--- src/rtl/fetch_unit_if.sv ---
`default_nettype none
// ============================================================================
//  Module      : fetch_unit_if
//  Description : Instruction-memory request/ack bus, fetched-instruction
//                valid/ready bus and branch-redirect inputs of the fetch stage.
//                master = fetch stage side, slave = memory/consumer side.
//  Revision    : 1.0  initial release
// ============================================================================
interface fetch_unit_if #(
    parameter int ADDR_WIDTH    = 64,
    parameter int INSTR_WIDTH   = 32,
    parameter int ROM_ADDR_BITS = 16
);
    // instruction memory side
    logic                     rom_req;
    logic [ROM_ADDR_BITS-1:0] rom_addr;
    logic                     rom_ack;
    logic [INSTR_WIDTH-1:0]   rom_data;

    // consumer side
    logic                     instr_valid;
    logic                     instr_ready;
    logic [INSTR_WIDTH-1:0]   instr;
    logic [ADDR_WIDTH-1:0]    instr_pc;
    logic [ADDR_WIDTH-1:0]    instr_pc4;

    // branch redirect
    logic                     redirect_valid;
    logic [ADDR_WIDTH-1:0]    redirect_pc;

    modport master (
        output rom_req,
        output rom_addr,
        input  rom_ack,
        input  rom_data,
        output instr_valid,
        input  instr_ready,
        output instr,
        output instr_pc,
        output instr_pc4,
        input  redirect_valid,
        input  redirect_pc
    );

    modport slave (
        input  rom_req,
        input  rom_addr,
        output rom_ack,
        output rom_data,
        input  instr_valid,
        output instr_ready,
        input  instr,
        input  instr_pc,
        input  instr_pc4,
        output redirect_valid,
        output redirect_pc
    );
endinterface
`default_nettype wire

--- src/rtl/fetch_unit.sv ---
`default_nettype none
// ============================================================================
//  Module      : fetch_unit
//  Description : Instruction-fetch stage. Owns the fetch PC, issues word
//                fetches over a req/ack handshake to a variable-latency
//                instruction memory, buffers {instr, pc} in a prefetch FIFO
//                and hands them out over valid/ready. Branch redirects flush
//                the FIFO and restart fetching at the (word-aligned) target.
//  Revision    : 1.0  initial release
// ============================================================================
module fetch_unit #(
    parameter int                    ADDR_WIDTH    = 64,
    parameter int                    INSTR_WIDTH   = 32,
    parameter int                    ROM_ADDR_BITS = 16,   // needs ADDR_WIDTH >= ROM_ADDR_BITS + 2
    parameter int                    FIFO_DEPTH    = 4,    // power of two, >= 2
    parameter logic [ADDR_WIDTH-1:0] RESET_PC      = '0    // bits [1:0] must be 0
) (
    input  logic         clock,
    input  logic         reset,
    fetch_unit_if.master bus
);

    localparam int C_PTR_W = $clog2(FIFO_DEPTH);
    localparam int C_CNT_W = C_PTR_W + 1;

    // occupancy compared one bit wider so count + push never overflows
    localparam logic [C_CNT_W:0] C_DEPTH = (C_CNT_W + 1)'(FIFO_DEPTH);

    // FETCH   : normal operation, acked data is pushed
    // DISCARD : a redirect arrived while a request was outstanding; that
    //           request must still complete but its data is dropped
    localparam logic [0:0] C_FETCH   = 1'b0;
    localparam logic [0:0] C_DISCARD = 1'b1;

    // ------------------------------------------------------------------
    // state
    // ------------------------------------------------------------------
    logic [0:0]               r_state;
    logic [ADDR_WIDTH-1:0]    r_pc;        // PC of the outstanding / next request
    logic                     r_req;
    logic [ROM_ADDR_BITS-1:0] r_addr;

    logic [C_CNT_W-1:0]       r_count;
    logic [C_PTR_W-1:0]       r_wr_ptr;
    logic [C_PTR_W-1:0]       r_rd_ptr;
    logic [INSTR_WIDTH-1:0]   r_instr_mem [FIFO_DEPTH];
    logic [ADDR_WIDTH-1:0]    r_pc_mem    [FIFO_DEPTH];

    // ------------------------------------------------------------------
    // handshake decode
    // ------------------------------------------------------------------
    logic                     w_ack;
    logic                     w_valid;
    logic                     w_pop;
    logic                     w_push;
    logic                     w_redirect;
    logic [ADDR_WIDTH-1:0]    w_target;
    logic [ADDR_WIDTH-1:0]    w_pc_inc;
    logic [C_CNT_W:0]         w_occ;

    assign w_ack      = r_req & bus.rom_ack;
    assign w_valid    = (r_count != '0);
    assign w_pop      = w_valid & bus.instr_ready;
    assign w_redirect = bus.redirect_valid;

    // misaligned redirect targets are silently word-aligned
    assign w_target   = bus.redirect_pc & ~ADDR_WIDTH'(3);
    assign w_pc_inc   = r_pc + ADDR_WIDTH'(4);

    // a redirect drops the data of any ack on the same edge
    assign w_push     = w_ack & (r_state == C_FETCH) & ~w_redirect;

    // occupancy after this edge, used to decide whether to keep fetching
    assign w_occ      = {1'b0, r_count} + (C_CNT_W + 1)'(w_push) - (C_CNT_W + 1)'(w_pop);

    // ------------------------------------------------------------------
    // next-state logic for the fetch controller
    // ------------------------------------------------------------------
    logic [0:0]               w_state_n;
    logic [ADDR_WIDTH-1:0]    w_pc_n;
    logic                     w_req_n;
    logic [ROM_ADDR_BITS-1:0] w_addr_n;

    // Redirect has top priority; an unacked request is never withdrawn or
    // re-addressed, so a redirect during one parks in DISCARD until its ack.
    always_comb begin
        w_state_n = r_state;
        w_pc_n    = r_pc;
        w_req_n   = r_req;
        w_addr_n  = r_addr;

        if (w_redirect) begin
            w_pc_n = w_target;
            if (r_req && !bus.rom_ack) begin
                w_state_n = C_DISCARD;
            end else begin
                // FIFO is empty after the flush, so there is always space
                w_state_n = C_FETCH;
                w_req_n   = 1'b1;
                w_addr_n  = w_target[ROM_ADDR_BITS+1:2];
            end
        end else if (r_state == C_DISCARD) begin
            if (w_ack) begin
                // stale data dropped; FIFO was flushed so the target fetch
                // can be issued right away
                w_state_n = C_FETCH;
                w_req_n   = 1'b1;
                w_addr_n  = r_pc[ROM_ADDR_BITS+1:2];
            end
        end else begin
            if (w_push) begin
                w_pc_n   = w_pc_inc;
                w_addr_n = w_pc_inc[ROM_ADDR_BITS+1:2];
            end else begin
                w_addr_n = r_pc[ROM_ADDR_BITS+1:2];
            end
            // keep an unacked request up; otherwise request only with space
            w_req_n = (r_req && !bus.rom_ack) || (w_occ < C_DEPTH);
        end
    end

    // fetch controller registers; reset abandons any outstanding request
    always_ff @(posedge clock or posedge reset) begin
        if (reset) begin
            r_state <= C_FETCH;
            r_pc    <= RESET_PC;
            r_req   <= 1'b0;
            r_addr  <= RESET_PC[ROM_ADDR_BITS+1:2];
        end else begin
            r_state <= w_state_n;
            r_pc    <= w_pc_n;
            r_req   <= w_req_n;
            r_addr  <= w_addr_n;
        end
    end

    // ------------------------------------------------------------------
    // prefetch FIFO
    // ------------------------------------------------------------------

    // pointers and occupancy; a redirect flushes and wins over push/pop
    always_ff @(posedge clock or posedge reset) begin
        if (reset) begin
            r_count  <= '0;
            r_wr_ptr <= '0;
            r_rd_ptr <= '0;
        end else if (w_redirect) begin
            r_count  <= '0;
            r_wr_ptr <= '0;
            r_rd_ptr <= '0;
        end else begin
            if (w_push) begin
                r_wr_ptr <= r_wr_ptr + C_PTR_W'(1);
            end
            if (w_pop) begin
                r_rd_ptr <= r_rd_ptr + C_PTR_W'(1);
            end
            r_count <= r_count + C_CNT_W'(w_push) - C_CNT_W'(w_pop);
        end
    end

    // entry storage; contents are don't-care until written, so no reset
    always_ff @(posedge clock) begin
        if (w_push) begin
            r_instr_mem[r_wr_ptr] <= bus.rom_data;
            r_pc_mem[r_wr_ptr]    <= r_pc;
        end
    end

    // ------------------------------------------------------------------
    // outputs
    // ------------------------------------------------------------------
    assign bus.rom_req     = r_req;
    assign bus.rom_addr    = r_addr;
    assign bus.instr_valid = w_valid;
    assign bus.instr       = r_instr_mem[r_rd_ptr];
    assign bus.instr_pc    = r_pc_mem[r_rd_ptr];
    assign bus.instr_pc4   = r_pc_mem[r_rd_ptr] + ADDR_WIDTH'(4);

endmodule
`default_nettype wire

--- src/flat_wrapper.sv ---
// flat-port wrapper written by rule: the top's interface ports become plain ports
module fetch_unit_flat 
#(
    parameter int                    ADDR_WIDTH    = 64,
    parameter int                    INSTR_WIDTH   = 32,
    parameter int                    ROM_ADDR_BITS = 16,                                           
    parameter int                    FIFO_DEPTH    = 4,                         
    parameter logic [ADDR_WIDTH-1:0] RESET_PC      = '0                           
)
  (clock, reset, bus_rom_req, bus_rom_addr, bus_rom_ack, bus_rom_data, bus_instr_valid, bus_instr_ready, bus_instr, bus_instr_pc, bus_instr_pc4, bus_redirect_valid, bus_redirect_pc);
  fetch_unit_if #(.ADDR_WIDTH(ADDR_WIDTH), .INSTR_WIDTH(INSTR_WIDTH), .ROM_ADDR_BITS(ROM_ADDR_BITS)) bus_i ();
  input  logic clock;
  input  logic reset;
  output wire logic [$bits(bus_i.rom_req)-1:0] bus_rom_req;
  output wire logic [$bits(bus_i.rom_addr)-1:0] bus_rom_addr;
  input wire logic [$bits(bus_i.rom_ack)-1:0] bus_rom_ack;
  input wire logic [$bits(bus_i.rom_data)-1:0] bus_rom_data;
  output wire logic [$bits(bus_i.instr_valid)-1:0] bus_instr_valid;
  input wire logic [$bits(bus_i.instr_ready)-1:0] bus_instr_ready;
  output wire logic [$bits(bus_i.instr)-1:0] bus_instr;
  output wire logic [$bits(bus_i.instr_pc)-1:0] bus_instr_pc;
  output wire logic [$bits(bus_i.instr_pc4)-1:0] bus_instr_pc4;
  input wire logic [$bits(bus_i.redirect_valid)-1:0] bus_redirect_valid;
  input wire logic [$bits(bus_i.redirect_pc)-1:0] bus_redirect_pc;
  assign bus_rom_req = bus_i.rom_req;
  assign bus_rom_addr = bus_i.rom_addr;
  assign bus_i.rom_ack = bus_rom_ack;
  assign bus_i.rom_data = bus_rom_data;
  assign bus_instr_valid = bus_i.instr_valid;
  assign bus_i.instr_ready = bus_instr_ready;
  assign bus_instr = bus_i.instr;
  assign bus_instr_pc = bus_i.instr_pc;
  assign bus_instr_pc4 = bus_i.instr_pc4;
  assign bus_i.redirect_valid = bus_redirect_valid;
  assign bus_i.redirect_pc = bus_redirect_pc;
  fetch_unit #(.ADDR_WIDTH(ADDR_WIDTH), .INSTR_WIDTH(INSTR_WIDTH), .ROM_ADDR_BITS(ROM_ADDR_BITS), .FIFO_DEPTH(FIFO_DEPTH), .RESET_PC(RESET_PC)) u_core (.clock(clock), .reset(reset), .bus(bus_i));
endmodule
--- config.mk ---
export PLATFORM = ihp-sg13g2
export DESIGN_NAME = fetch_unit_flat
export DESIGN_NICKNAME = d
export VERILOG_FILES = /design/src/rtl/fetch_unit_if.sv /design/src/rtl/fetch_unit.sv /design/src/flat_wrapper.sv
export SDC_FILE = /design/constraint.sdc
export NUM_CORES = 1
export LEC_CHECK = 0
export BUFFER_PORTS_ARGS = -buffer_cell sg13g2_buf_2
export CORE_MARGIN = 20
export CORE_UTILIZATION = 40
export CTS_BUF_LIST = sg13g2_buf_2
export DETAILED_ROUTE_END_ITERATION = 6
export PLACE_DENSITY = 0.61
export SETUP_SLACK_MARGIN = 0.05
export SYNTH_ARGS = -nofsm -noshare
export SYNTH_HDL_FRONTEND = slang
export SYNTH_SLANG_ARGS = --single-unit
--- constraint.sdc ---
create_clock -name clock -period 2 [get_ports clock]
set_input_delay 0.3 -clock clock [delete_from_list [all_inputs] [get_ports clock]]
set_output_delay 0.3 -clock clock [all_outputs]
set_load 0.005 [all_outputs]
==> metrics.txt, run 1 <==
# TYPE chip_impl_metric gauge
chip_impl_info{name="tritoncts_clock_tree",value="built"} 1
chip_impl_metric{name="vias_in_the_first_global_route",unit=""} 17870
chip_impl_metric{name="wirelength_metal2",unit="mm"} 43.14
chip_impl_metric{name="post_synthesis_sequential_area_ratio",unit="%"} 54.83
chip_impl_metric{name="p_per_area",unit="nW/um^2"} 494.8
chip_impl_metric{name="firstDrtPassIters",unit=""} 5
chip_impl_metric{name="hpwl_after_detailed_placement",unit="mm"} 66.73
chip_impl_metric{name="worst-slew-pin-transition",unit="ns"} 0.3672
chip_impl_metric{name="place.port_buffers",unit=""} 272
chip_impl_metric{name="post-route-period-util",unit="%"} 151.4
chip_impl_metric{name="antennaDiodeCount",unit=""} 0
chip_impl_metric{name="timing.final.setup_violations",unit=""} 111
chip_impl_metric{name="areaGrowthSynthToFinish",unit="%"} 29.04
chip_impl_metric{name="antenna_found_initial",unit=""} 1
chip_impl_metric{name="initial_core_util",unit="%"} 40.57
chip_impl_metric{name="synthesis.area_per_instance",unit="um^2"} 23.69
chip_impl_metric{name="period_minus_slack",unit="ns"} 3.028
chip_impl_info{name="setup.worst_path.class",value="reg -> out"} 1
chip_impl_metric{name="critPathRequiredTime",unit="ns"} 1.70
chip_impl_metric{name="finalWirelength",unit="mm"} 89.37
chip_impl_metric{name="synth.ff_latch_count",unit=""} 463
chip_impl_metric{name="num_tap_cells",unit=""} 0
chip_impl_metric{name="die_w",unit="um"} 361.6
chip_impl_metric{name="die-height",unit="um"} 361.6
chip_impl_metric{name="timing.slew.headroom",unit="%"} 85.36
chip_impl_metric{name="yosys_synthesis_warning_count",unit=""} 1
chip_impl_metric{name="report.final.hold_viol_count",unit=""} 0
chip_impl_metric{name="detail_route.drc_violations",unit=""} 0
chip_impl_metric{name="drt_iter0_markers",unit=""} 542
chip_impl_metric{name="routed_wire_length_per_instance",unit="um"} 31.00
chip_impl_info{name="critPathLaunchType",value="register"} 1
chip_impl_metric{name="final_net_count",unit=""} 2913
chip_impl_metric{name="total_die_area",unit="um^2"} 130700
chip_impl_info{name="rsz0062_at_grt",value="true"} 1
chip_impl_metric{name="tritoncts_num_sinks",unit=""} 463
chip_impl_metric{name="cap_violations",unit=""} 0
chip_impl_info{name="timing.hold.worst.class",value="in -> reg"} 1
chip_impl_metric{name="number_of_buffers_inserted_during_clock_tree_synthesis",unit=""} 163
chip_impl_info{name="failed_checks",value="max-fanout violations, negative setup slack"} 1
chip_impl_metric{name="via_count",unit=""} 15880
chip_impl_metric{name="grt_max_degree",unit=""} 17
chip_impl_metric{name="drtAntennaViolNets",unit=""} 0
chip_impl_metric{name="drv_fanout",unit=""} 1
chip_impl_info{name="worstSetupEndpointType",value="output port"} 1
chip_impl_metric{name="fin_skew",unit="ns"} 0.03251
chip_impl_info{name="root_buffer_cell",value="sg13g2_buf_2"} 1
chip_impl_metric{name="grtUsageTotal",unit="%"} 8.753
chip_impl_metric{name="insertion_delay",unit="ns"} 0.71
chip_impl_metric{name="data_arrival_time_of_the_worst_path",unit="ns"} 2.73
chip_impl_metric{name="fillerInstances",unit=""} 5431
chip_impl_metric{name="grt_first_pass_wirelength",unit="mm"} 132.8
chip_impl_metric{name="global_route.overflow_total",unit=""} 0
chip_impl_metric{name="htree_num_levels",unit=""} 5
chip_impl_metric{name="vdd.ir_drop.worst",unit="V"} 0.006869
chip_impl_metric{name="finalWorstSetupSlack",unit="ns"} -1.028
chip_impl_metric{name="synth_area",unit="um^2"} 41370
chip_impl_metric{name="synth_cells",unit=""} 1746
chip_impl_metric{name="final_max_slew_viol_count",unit=""} 0
chip_impl_metric{name="area_of_the_core",unit="um^2"} 102000
chip_impl_metric{name="clkSlewWorstSetupHoldPaths",unit="ns"} 0.06
chip_impl_metric{name="place.gp.congestion",unit=""} 0.5653
chip_impl_metric{name="post_synth_num_cell_types",unit=""} 37
chip_impl_metric{name="total_power",unit="mW"} 26.41
chip_impl_metric{name="wl_metal3",unit="mm"} 45.40
chip_impl_metric{name="power.leakage",unit="nW"} 3414
chip_impl_metric{name="post-route-util",unit="%"} 52.36
chip_impl_metric{name="vias_per_cell",unit=""} 5.508
chip_impl_metric{name="timing.critical_path.fanout_max",unit=""} 7
chip_impl_metric{name="route.metal4.wl",unit="um"} 820
chip_impl_metric{name="clk_path_buf_depth",unit=""} 4
chip_impl_metric{name="maxClockFrequency",unit="MHz"} 330.2
chip_impl_metric{name="placementRows",unit=""} 84
chip_impl_info{name="outcome",value="finished with violations"} 1
chip_impl_metric{name="drive_above_1_share",unit="%"} 24.84
chip_impl_metric{name="io-pin-count",unit=""} 279
cells by family after synthesis:
| family | count (synthesis) | synth area share (%) |
|---|---|---|
| XOR/XNOR | 110 | 3.860 |
| AND/OR/NAND/NOR | 355 | 7.969 |
| flip-flops | 463 | 54.83 |
| buffers and inverters | 251 | 5.654 |
| multiplexers | 486 | 25.85 |
| other | 2 | 0.03509 |
| AO/OA/AOI/OAI | 79 | 1.802 |
flip-flops by register name, summed over array words and instances, names as in the netlist:
| name | cells |
|---|---|
| u_core.r_pc | 62 |
| u_core.r_state | 1 |
| u_core.r_rd_ptr | 2 |
| u_core.bus.rom_addr | 16 |
| u_core.r_wr_ptr | 2 |
| u_core.r_pc_mem | 248 |
| u_core.bus.rom_req | 1 |
| u_core.r_count | 3 |
| u_core.r_instr_mem | 128 |
placed cells by master, fill, tap and decap left out, types with 3 or more instances in the layout:
cell type             instances
sg13g2_xnor2_1               60
sg13g2_nand4_1               29
sg13g2_nor2_1                30
sg13g2_mux4_1                94
sg13g2_inv_1                 73
sg13g2_nand2_2               12
sg13g2_mux2_1               392
sg13g2_dfrbpq_1             461
sg13g2_nand3b_1               5
sg13g2_and3_1                15
sg13g2_buf_8                 75
sg13g2_a22oi_1               12
sg13g2_o21ai_1               59
sg13g2_nor4_2                11
sg13g2_inv_2                 12
sg13g2_nor3_2                15
sg13g2_nand2_1               96
sg13g2_tielo                  4
sg13g2_nor2b_1               16
sg13g2_and4_1                 7
sg13g2_tiehi                376
sg13g2_or3_1                  3
sg13g2_buf_4                 21
sg13g2_buf_16                23
sg13g2_nand3_1               52
sg13g2_nor2_2                 8
sg13g2_nor4_1                 8
sg13g2_or2_1                  5
sg13g2_and2_1                21
sg13g2_dlygate4sd3_1        109
sg13g2_buf_2                534
sg13g2_or4_1                  3
sg13g2_nor3_1                11
sg13g2_nand2b_1               5
sg13g2_xor2_1                50
sg13g2_buf_1                163
sg13g2_a21oi_1                6
worst max-delay path: stages, from the launching register on:
cell and delay, ns:
sg13g2_dfrbpq_2 0.22, sg13g2_buf_8 0.10, sg13g2_buf_8 0.08, sg13g2_mux4_1 0.21, sg13g2_nand4_1 0.15, sg13g2_buf_4 0.12, sg13g2_buf_2 0.08, sg13g2_buf_8 0.07
sg13g2_nor4_2 0.14, sg13g2_buf_8 0.13, sg13g2_and4_1 0.19, sg13g2_buf_8 0.10, sg13g2_buf_1 0.07, sg13g2_nand3_1 0.12, sg13g2_xnor2_1 0.14, sg13g2_buf_2 0.10
per-stage QoR:
step                cell area [um^2]  instances  setup TNS [ns]  hold slack (ns)  worst slack (ns)
global route                   53380       2883          -86.54          0.01605            -1.306
floorplan                      44110       2124               0           0.2771            0.1646
CTS                            52620       2860          -61.19         0.007715            -1.117
detailed placement             47260       2479          -10.45           0.2955           -0.4011
finish                         53380       2883          -53.43           0.1541            -1.028
global placement               47260       2479          -7.833           0.2942           -0.3629
Yosys cell counts:
cell / n / area, um^2
sg13g2_nor4_2: 6 / 130.6
sg13g2_buf_2: 76 / 689.5
sg13g2_buf_4: 9 / 130.6
sg13g2_nor2_2: 1 / 10.89
sg13g2_nor2b_2: 1 / 12.70
sg13g2_nor2b_1: 16 / 145.2
sg13g2_or3_1: 4 / 50.80
sg13g2_inv_1: 25 / 136.1
sg13g2_tiehi: 1 / 7.258
sg13g2_inv_2: 1 / 7.258
sg13g2_xnor2_1: 60 / 870.9
sg13g2_a21o_1: 2 / 25.40
sg13g2_and2_1: 21 / 190.5
sg13g2_buf_8: 8 / 188.7
sg13g2_buf_16: 6 / 272.2
sg13g2_or2_1: 5 / 45.36
sg13g2_and4_1: 7 / 101.6
sg13g2_nand4_1: 29 / 315.7
sg13g2_xor2_1: 50 / 725.8
sg13g2_mux4_1: 94 / 3582
sg13g2_a22oi_1: 12 / 130.2
sg13g2_o21ai_1: 59 / 535.2
sg13g2_a21oi_1: 6 / 54.43
sg13g2_nand2b_1: 5 / 45.36
sg13g2_tielo: 1 / 7.258
sg13g2_nand2_1: 108 / 783.8
sg13g2_and3_1: 16 / 203.2
sg13g2_buf_1: 126 / 914.5
sg13g2_mux2_1: 392 / 7112
sg13g2_dfrbpq_1: 463 / 22680
sg13g2_or4_1: 3 / 43.55
sg13g2_nand3_1: 52 / 471.7
sg13g2_nor4_1: 13 / 141.5
sg13g2_nor2_1: 37 / 268.5
sg13g2_nor3_1: 21 / 190.5
sg13g2_nand3b_1: 5 / 63.50
sg13g2_nor3_2: 5 / 81.65
repair_timing:
| action | 4_1_cts | 5_1_grt |
|---|---|---|
| endpoints found under the hold margin | 215 | 16 |
| pin swaps | 50 | 39 |
| endpoints found under the setup margin | 157 | 188 |
| hold buffers | 106 | 3 |
| setup buffers | 51 | 30 |
| resized for setup | 193 | 82 |
per-layer routing:
| layer | global-route usage [%] | share of wire (%) | vias up |
|---|---|---|---|
| Metal1 | - | - | 8387 |
| Metal3 | 16.25 | 51 | 149 |
| Metal5 | 0 | 0.0090 | - |
| Metal2 | 18.92 | 48 | 7343 |
| Metal4 | 0.01927 | 0.92 | 2 |
power breakdown:
part           switching (mW)  total [mW]  internal, mW
Sequential              0.863        16.3          15.5
Combinational            2.16        5.72          3.55
Clock                    2.53        4.38          1.84
Total                    5.56        26.4          20.9
area by class of cell:
cell class                      count  area (um^2)  share of cell area [%]
Timing Repair Buffer              748         9319                   17.46
Clock buffer                      177         1606                   3.008
Tie cell                          380         2758                   5.166
Multi-Input combinational cell   1030        16530                   30.97
Sequential cell                   463        22690                   42.50
Clock inverter                     59        337.5                  0.6322
Inverter                           26        147.0                  0.2753
worst paths after layout:
check	depth (start not counted)	slack, ns	endpoint	start
max	15	-1.03	bus_instr_pc4[39]	u_core.r_rd_ptr[0]$_DFFE_PP0P_
min	4	0.15	u_core.r_pc[22]$_DFFE_PP0P_	bus_redirect_pc[22]
max reg2reg	7	0.20	u_core.r_pc[58]$_DFFE_PP0P_	u_core.r_pc[44]$_DFFE_PP0P_
min reg2reg	1	0.31	u_core.bus.rom_req$_DFFE_PP0P_	u_core.r_state$_DFF_PP0_
max in group asynchronous	6	1.13	u_core.r_pc[12]$_DFFE_PP0P_	reset
min in group asynchronous	4	0.43	u_core.r_count[0]$_DFF_PP0_	reset
(Power assumes the default switching activity.)
==> run 2, diff against run 1 <==
- CORE_UTILIZATION: 40 -> 45
- PLACE_DENSITY: 0.61 -> 0.67
- TNS_END_PERCENT: not set -> 20
==> run 2 against run 1 <==
Effect of this change:
- the flow still finishes with violations (max-fanout violations, negative setup slack)
- clock skew is 0.0043 ns higher
- global-route usage grew 0.59 points
- critical endpoint is now bus_instr_pc4[50]
- non-clock buffer count shrank 50
- highest routed layer unchanged
- fmax up 4.1%
- via count shrank 1.3%
==> metrics.txt, run 2 (synthesis gave the netlist of run 1 again) <==
# TYPE chip_impl_metric gauge
chip_impl_info{name="rsz0062_at_grt",value="true"} 1
chip_impl_info{name="critical_path.startpoint",value="u_core.r_rd_ptr[0]$_DFFE_PP0P_"} 1
chip_impl_metric{name="placementRows",unit=""} 79
chip_impl_metric{name="drt_iter0_markers",unit=""} 656
chip_impl_metric{name="report.final.hold_viol_count",unit=""} 0
chip_impl_metric{name="antennaDiodeCount",unit=""} 0
chip_impl_metric{name="insertion_delay",unit="ns"} 0.66
chip_impl_metric{name="timing.critical_path.fanout_max",unit=""} 8
chip_impl_metric{name="area_of_the_core",unit="um^2"} 90450
chip_impl_metric{name="firstDrtPassIters",unit=""} 4
chip_impl_metric{name="dpl_cell_area",unit="um^2"} 47300
chip_impl_metric{name="total_die_area",unit="um^2"} 117800
chip_impl_metric{name="vias_in_the_first_global_route",unit=""} 17530
chip_impl_metric{name="post-route-util",unit="%"} 56.91
chip_impl_metric{name="place.port_buffers",unit=""} 272
chip_impl_metric{name="maxClockFrequency",unit="MHz"} 343.7
chip_impl_metric{name="detail_route.drc_violations",unit=""} 0
chip_impl_metric{name="clkSlewWorstSetupHoldPaths",unit="ns"} 0.06
chip_impl_metric{name="fin_skew",unit="ns"} 0.03686
chip_impl_info{name="largestRegisters",value="u_core.r_pc_mem: 248 flops, u_core.r_instr_mem: 128 flops, u_core.r_pc: 62 flops"} 1
chip_impl_metric{name="data_arrival_time_of_the_worst_path",unit="ns"} 2.61
chip_impl_metric{name="antenna_found_initial",unit=""} 1
chip_impl_metric{name="drive_above_1_share",unit="%"} 22.10
chip_impl_info{name="outcome",value="finished with violations"} 1
chip_impl_metric{name="place.gp.congestion",unit=""} 0.5482
chip_impl_metric{name="grt_first_pass_wirelength",unit="mm"} 128.2
chip_impl_metric{name="io-pin-count",unit=""} 279
chip_impl_info{name="tritoncts_clock_tree",value="built"} 1
chip_impl_metric{name="initial_core_util",unit="%"} 45.74
chip_impl_metric{name="period_minus_slack",unit="ns"} 2.910
chip_impl_metric{name="drtAntennaViolNets",unit=""} 0
chip_impl_info{name="critPathLaunchType",value="register"} 1
chip_impl_metric{name="ff2ff_setup_slack",unit="ns"} 0.14
chip_impl_metric{name="hpwl_after_detailed_placement",unit="mm"} 64.38
chip_impl_metric{name="die-height",unit="um"} 343.2
chip_impl_metric{name="drv_fanout",unit=""} 1
chip_impl_metric{name="critPathRequiredTime",unit="ns"} 1.70
chip_impl_metric{name="design_area",unit="um^2"} 51470
chip_impl_metric{name="total_power",unit="mW"} 25.23
chip_impl_metric{name="largest_register_ff_count",unit=""} 248
chip_impl_info{name="final_common_cell",value="sg13g2_buf_2"} 1
chip_impl_metric{name="cap_violations",unit=""} 0
chip_impl_info{name="mostFrequentLayoutCells",value="488 x sg13g2_buf_2, 460 x sg13g2_dfrbpq_1, 392 x sg13g2_mux2_1"} 1
chip_impl_metric{name="post-route-period-util",unit="%"} 145.5
chip_impl_info{name="hold_path_end",value="u_core.r_pc[45]$_DFFE_PP0P_"} 1
chip_impl_info{name="rr_endpoint",value="u_core.r_pc[60]$_DFFE_PP0P_"} 1
chip_impl_metric{name="num_tap_cells",unit=""} 0
chip_impl_metric{name="vias_per_cell",unit=""} 5.614
chip_impl_info{name="reg2reg_from",value="u_core.r_pc[16]$_DFFE_PP0P_"} 1
chip_impl_info{name="failed_checks",value="max-fanout violations, negative setup slack"} 1
chip_impl_metric{name="grtUsageTotal",unit="%"} 9.343
chip_impl_info{name="hp-start",value="bus_redirect_pc[45]"} 1
chip_impl_info{name="timing.hold.worst.class",value="in -> reg"} 1
chip_impl_metric{name="global_route.overflow_total",unit=""} 0
chip_impl_metric{name="worst_hold_path.num_cells",unit=""} 4
chip_impl_metric{name="tritoncts_num_sinks",unit=""} 463
chip_impl_metric{name="number_of_buffers_inserted_during_clock_tree_synthesis",unit=""} 129
chip_impl_info{name="root_buffer_cell",value="sg13g2_buf_2"} 1
chip_impl_metric{name="post-place-cells",unit=""} 2466
chip_impl_metric{name="finalWorstSetupSlack",unit="ns"} -0.9096
chip_impl_info{name="regMostFlops",value="u_core.r_pc_mem"} 1
chip_impl_metric{name="via_count",unit=""} 15680
chip_impl_info{name="worstSetupEndpointType",value="output port"} 1
chip_impl_metric{name="areaGrowthSynthToFinish",unit="%"} 24.42
chip_impl_metric{name="r2r.worst_path.cells",unit=""} 7
chip_impl_metric{name="die_w",unit="um"} 343.2
chip_impl_metric{name="routed_wire_length_per_instance",unit="um"} 30.55
chip_impl_metric{name="timing.final.setup_violations",unit=""} 90
chip_impl_metric{name="finalWirelength",unit="mm"} 85.30
chip_impl_metric{name="final.hold.worst_slack",unit="ns"} 0.1965
chip_impl_metric{name="final_net_count",unit=""} 2829
chip_impl_metric{name="htree_num_levels",unit=""} 4
chip_impl_metric{name="p_per_area",unit="nW/um^2"} 490.2
chip_impl_metric{name="power.leakage",unit="nW"} 2770
chip_impl_metric{name="finalNonFillerCells",unit=""} 2792
chip_impl_metric{name="clk_path_buf_depth",unit=""} 3
chip_impl_metric{name="worst-slew-pin-transition",unit="ns"} 0.3858
chip_impl_metric{name="final_max_slew_viol_count",unit=""} 0
chip_impl_metric{name="grt_max_degree",unit=""} 17
chip_impl_info{name="setup.worst_path.class",value="reg -> out"} 1
chip_impl_metric{name="timing.slew.headroom",unit="%"} 84.61
chip_impl_metric{name="vdd.ir_drop.worst",unit="V"} 0.007668
-- run 2: timing repair --
action | CTS | global route
setup buffers | 26 | 13
pin swaps | 28 | 25
setup endpoints to repair | 137 | 182
hold endpoints to repair | 215 | 0
hold buffers | 98 | 0
gates resized for setup | 81 | 62
-- run 2: worst max-delay path: stages (launching register included) --
cell	delay, ns
sg13g2_dfrbpq_2	0.21
sg13g2_buf_16	0.09
sg13g2_buf_8	0.08
sg13g2_mux4_1	0.23
sg13g2_nand4_1	0.18
sg13g2_nor4_2	0.22
sg13g2_buf_8	0.14
sg13g2_nand4_1	0.24
sg13g2_buf_4	0.17
sg13g2_buf_8	0.09
sg13g2_nor3_2	0.08
sg13g2_xor2_1	0.13
sg13g2_buf_2	0.10
-- run 2: routing by layer --
metal / wire [um] / GRT usage (%) / vias up
Metal2: 44200 / 21.82 / 7283
Metal5: 14 / 0 / -
Metal1: - / - / 8216
Metal3: 40170 / 16.05 / 174
Metal4: 917 / 0.03603 / 2
-- run 2: worst max path at each step --
stage               cells after the start  slack [ns]                end
global placement                       12       -0.28  bus_instr_pc4[50]
CTS                                    12       -0.99  bus_instr_pc4[50]
global route                           12       -1.22  bus_instr_pc4[52]
finish                                 12       -0.91  bus_instr_pc4[50]
detailed placement                     12       -0.33  bus_instr_pc4[50]
floorplan                              11        0.16  bus_instr_pc4[33]
-- run 2: layout make-up --
type / count / area, um^2
Fill cell: 4640 / 38980
Sequential cell: 463 / 22690
Multi-Input combinational cell: 1030 / 16470
Timing Repair Buffer: 698 / 7871
Clock buffer: 129 / 1170
Clock inverter: 66 / 364.7
Inverter: 26 / 147.0
Tie cell: 380 / 2758
-- run 2: metrics by stage --
| step | setup TNS (ns) | worst slack, ns |
|---|---|---|
| 3_3_place_gp | -5.608 | -0.2781 |
| 4_1_cts | -52.31 | -0.9906 |
| 6_report | -44.30 | -0.9096 |
| 5_1_grt | -76.24 | -1.225 |
| 3_5_place_dp | -6.307 | -0.3265 |
| 2_1_floorplan | 0 | 0.1646 |
-- run 2: power breakdown --
| group | total (mW) | switching, mW | internal [mW] |
|---|---|---|---|
| Clock | 3.68 | 2.32 | 1.36 |
| Sequential | 16.3 | 0.856 | 15.5 |
| Combinational | 5.24 | 2.04 | 3.20 |
==> run 3, diff against run 2 <==
- ABC_AREA: not set -> 1
==> run 3 against run 2 <==
Effect of this change:
- the flow still finishes with violations (max-fanout violations, negative setup slack)
- power is 33% higher
- design area increased by 12%
- via count rose by 52%
==> metrics.txt, run 3 <==
# TYPE chip_impl_metric gauge
chip_impl_metric{name="maxClockFrequency",unit="MHz"} 266.6
chip_impl_metric{name="vdd.ir_drop.worst",unit="V"} 0.02762
chip_impl_metric{name="cap_violations",unit=""} 0
chip_impl_info{name="timing.critical_path.slowest_stage_cell",value="sg13g2_dfrbpq_2"} 1
chip_impl_metric{name="clkSlewWorstSetupHoldPaths",unit="ns"} 0.06
chip_impl_metric{name="timing.final.setup_violations",unit=""} 153
chip_impl_info{name="synth.top_cells.by_count",value="704 x sg13g2_nand2_1, 494 x sg13g2_o21ai_1, 463 x sg13g2_dfrbpq_1, 268 x sg13g2_inv_1, 167 x sg13g2_buf_1"} 1
chip_impl_metric{name="total_die_area",unit="um^2"} 121200
chip_impl_metric{name="timing.critical_path.fanout_max",unit=""} 5
chip_impl_metric{name="report.final.hold_viol_count",unit=""} 0
chip_impl_info{name="postSynth.topFlopCell",value="sg13g2_dfrbpq_1"} 1
chip_impl_metric{name="placementRows",unit=""} 80
chip_impl_info{name="critical_path.startpoint",value="u_core.r_rd_ptr[0]$_DFFE_PP0P_"} 1
chip_impl_metric{name="p_per_area",unit="nW/um^2"} 579.4
chip_impl_metric{name="post-route-util",unit="%"} 62.17
chip_impl_info{name="outcome",value="finished with violations"} 1
chip_impl_metric{name="areaGrowthSynthToFinish",unit="%"} 35.39
chip_impl_metric{name="grtUsageTotal",unit="%"} 11.31
chip_impl_metric{name="final_max_slew_viol_count",unit=""} 0
chip_impl_metric{name="wl_metal3",unit="mm"} 46.93
chip_impl_metric{name="total_power",unit="mW"} 33.52
chip_impl_metric{name="drive_above_1_share",unit="%"} 19.44
chip_impl_info{name="rr_endpoint",value="u_core.r_pc[61]$_DFFE_PP0P_"} 1
chip_impl_metric{name="firstDrtPassIters",unit=""} 5
chip_impl_metric{name="antennaDiodeCount",unit=""} 0
chip_impl_info{name="final_common_cell",value="sg13g2_nand2_1"} 1
chip_impl_metric{name="initial_core_util",unit="%"} 45.92
chip_impl_metric{name="post_synth_num_cell_types",unit=""} 34
chip_impl_metric{name="r2r.worst_path.cells",unit=""} 17
chip_impl_metric{name="place.port_buffers",unit=""} 272
chip_impl_metric{name="via_count",unit=""} 23820
chip_impl_info{name="setup.worst_path.class",value="reg -> out"} 1
chip_impl_metric{name="finalWorstSetupSlack",unit="ns"} -1.751
chip_impl_metric{name="largest_register_ff_count",unit=""} 248
chip_impl_info{name="post-synth-top-area-cell",value="sg13g2_dfrbpq_1"} 1
chip_impl_metric{name="die-height",unit="um"} 348.1
chip_impl_info{name="largestRegisters",value="u_core.r_pc_mem: 248 flops, u_core.r_instr_mem: 128 flops, u_core.r_pc: 62 flops"} 1
chip_impl_metric{name="fin_skew",unit="ns"} 0.04527
chip_impl_metric{name="detail_route.drc_violations",unit=""} 0
chip_impl_metric{name="timing.slew.headroom",unit="%"} 71.65
chip_impl_metric{name="hpwl_after_detailed_placement",unit="mm"} 82.05
chip_impl_metric{name="yosys_synthesis_warning_count",unit=""} 1
chip_impl_info{name="rsz0062_at_grt",value="true"} 1
chip_impl_metric{name="synth_top_area_share",unit="%"} 53.09
chip_impl_metric{name="htree_num_levels",unit=""} 5
chip_impl_metric{name="final.hold.worst_slack",unit="ns"} 0.1527
chip_impl_info{name="tritoncts_clock_tree",value="built"} 1
chip_impl_metric{name="io-pin-count",unit=""} 279
chip_impl_metric{name="number_of_buffers_inserted_during_clock_tree_synthesis",unit=""} 162
chip_impl_metric{name="clk_path_buf_depth",unit=""} 4
chip_impl_metric{name="dpl_cell_area",unit="um^2"} 51660
chip_impl_metric{name="num_tap_cells",unit=""} 0
chip_impl_metric{name="place.gp.congestion",unit=""} 0.5452
chip_impl_metric{name="critPathRequiredTime",unit="ns"} 1.70
chip_impl_metric{name="drtAntennaViolNets",unit=""} 0
chip_impl_info{name="failed_checks",value="max-fanout violations, negative setup slack"} 1
chip_impl_info{name="timing.hold.worst.class",value="in -> reg"} 1
chip_impl_metric{name="routed_wire_length_per_instance",unit="um"} 24.52
chip_impl_metric{name="slowest_delay",unit="ns"} 0.23
chip_impl_metric{name="power.leakage",unit="nW"} 2504
chip_impl_metric{name="synth_area",unit="um^2"} 42730
chip_impl_metric{name="post-place-cells",unit=""} 3951
chip_impl_metric{name="worst-slew-pin-transition",unit="ns"} 0.7107
chip_impl_metric{name="tritoncts_num_sinks",unit=""} 463
chip_impl_info{name="critPathLaunchType",value="register"} 1
chip_impl_metric{name="antenna_found_initial",unit=""} 0
chip_impl_metric{name="drt_iter0_markers",unit=""} 1232
chip_impl_metric{name="finalWirelength",unit="mm"} 107.2
chip_impl_metric{name="data_arrival_time_of_the_worst_path",unit="ns"} 3.45
chip_impl_metric{name="period_minus_slack",unit="ns"} 3.751
chip_impl_metric{name="insertion_delay",unit="ns"} 0.68
chip_impl_metric{name="ff2ff_setup_slack",unit="ns"} -0.55
chip_impl_metric{name="grt_max_degree",unit=""} 17
chip_impl_metric{name="final_net_count",unit=""} 4406
chip_impl_metric{name="synth_cells",unit=""} 2819
chip_impl_metric{name="post_synthesis_sequential_area_ratio",unit="%"} 53.09
chip_impl_info{name="root_buffer_cell",value="sg13g2_buf_2"} 1
chip_impl_metric{name="route.metal4.wl",unit="mm"} 3.849
chip_impl_metric{name="global_route.overflow_total",unit=""} 0
chip_impl_info{name="cell_with_the_most_instances_after_synthesis",value="sg13g2_nand2_1"} 1
chip_impl_metric{name="die_w",unit="um"} 348.1
chip_impl_metric{name="post-route-period-util",unit="%"} 187.5
chip_impl_metric{name="wirelength_metal2",unit="mm"} 56.42
chip_impl_metric{name="synth.ff_latch_count",unit=""} 463
chip_impl_info{name="reg2reg_from",value="u_core.r_pc[3]$_DFFE_PP0P_"} 1
chip_impl_metric{name="vias_per_cell",unit=""} 5.449
chip_impl_metric{name="grt_first_pass_wirelength",unit="mm"} 164.3
chip_impl_metric{name="drv_fanout",unit=""} 1
chip_impl_info{name="timing.critical_path.to",value="bus_instr_pc4[63]"} 1
chip_impl_metric{name="synthesis.area_per_instance",unit="um^2"} 15.16
chip_impl_info{name="worstSetupEndpointType",value="output port"} 1
chip_impl_metric{name="area_of_the_core",unit="um^2"} 93040
chip_impl_metric{name="finalNonFillerCells",unit=""} 4372
chip_impl_info{name="synthTopCellsByArea",value="sg13g2_dfrbpq_1 53%, sg13g2_nand2_1 12%, sg13g2_o21ai_1 10%"} 1
chip_impl_info{name="regMostFlops",value="u_core.r_pc_mem"} 1
chip_impl_metric{name="design_area",unit="um^2"} 57850
chip_impl_metric{name="vias_in_the_first_global_route",unit=""} 24270
chip_impl_info{name="mostFrequentLayoutCells",value="660 x sg13g2_nand2_1, 564 x sg13g2_buf_2, 545 x sg13g2_buf_1"} 1
[run 3: changes by cell type in the layout (fill, tap and decap cells not counted), sizes merged, moves of 63 or more]
| cell | previous run | this run |
|---|---|---|
| mux4 | 94 | 0 |
| buf | 729 | 1236 |
| nand2 | 108 | 718 |
| a21oi | 6 | 150 |
| nand3 | 52 | 115 |
| inv | 92 | 328 |
| o21ai | 59 | 494 |
| a22oi | 12 | 95 |
| mux2 | 392 | 16 |
[run 3: what timing repair did]
| item | 4_1_cts | 5_1_grt |
|---|---|---|
| endpoints found under the hold margin | 211 | 0 |
| endpoints found under the setup margin | 185 | 199 |
| setup buffers | 168 | 32 |
| pin swaps | 37 | 53 |
| hold buffers | 97 | 0 |
| gates resized for setup | 120 | 263 |
[run 3: metrics by stage]
step | TNS (ns) | worst slack [ns]
floorplan | -5.617 | -0.3155
global placement | -33.63 | -0.9853
detailed placement | -39.17 | -1.091
CTS | -120.44 | -1.756
global route | -142.73 | -2.168
finish | -91.73 | -1.751
[run 3: area by class of cell]
type	instances	area [um^2]
sequential	463	22680
inverter	274	1591
multi-input combinational	1868	16970
tie	380	2758
clock buffer	177	1606
timing repair buffer	1156	11930
fill	5063	35200
clock inverter	54	312.1
[run 3: critical path: cells and delay by family, from the launching register on]
family | cells | cell delay, ns
flops | 1 | 0.23
xor+xnor | 1 | 0.09
buf+inv | 14 | 1.20
compound gates | 1 | 0.11
simple gates | 12 | 1.13
[run 3: how the worst min path moves through the flow]
stage                                     startpoint                                to  slack, ns  cells after the start
finish                                   bus_rom_ack    u_core.bus.rom_req$_DFFE_PP0P_       0.15                      3
global route                             bus_rom_ack    u_core.bus.rom_req$_DFFE_PP0P_      0.006                      3
CTS                                      bus_rom_ack    u_core.bus.rom_req$_DFFE_PP0P_       0.08                      3
detailed placement  u_core.r_pc_mem[0][57]$_DFFE_PP_  u_core.r_pc_mem[0][57]$_DFFE_PP_       0.28                      2
global placement    u_core.r_pc_mem[0][63]$_DFFE_PP_  u_core.r_pc_mem[0][63]$_DFFE_PP_       0.28                      2
floorplan           u_core.r_pc_mem[0][10]$_DFFE_PP_  u_core.r_pc_mem[0][10]$_DFFE_PP_       0.27                      2
[run 3: routing by layer]
layer / share of wire, % / global-route usage (%)
Metal2: 53 / 27.87
Metal3: 44 / 17.99
Metal4: 3.6 / 0.3922
Metal5: 0.012 / 0
[run 3: power breakdown]
part / internal (mW) / switching (mW) / total [mW]
Combinational: 5.33 / 5.84 / 11.2
Clock: 1.83 / 2.54 / 4.37
Sequential: 16.8 / 1.16 / 18.0
[run 3: cell families (layout without fill, tap and decap cells)]
family,Yosys count,count (layout),share of synthesized area [%]
flops,463,463,53.09
other cells,2,380,0.03397
simple gates,1025,1025,19.07
xor+xnor,81,81,2.752
mux,16,16,0.6795
buf+inv,486,1661,8.082
compound gates,746,746,16.30
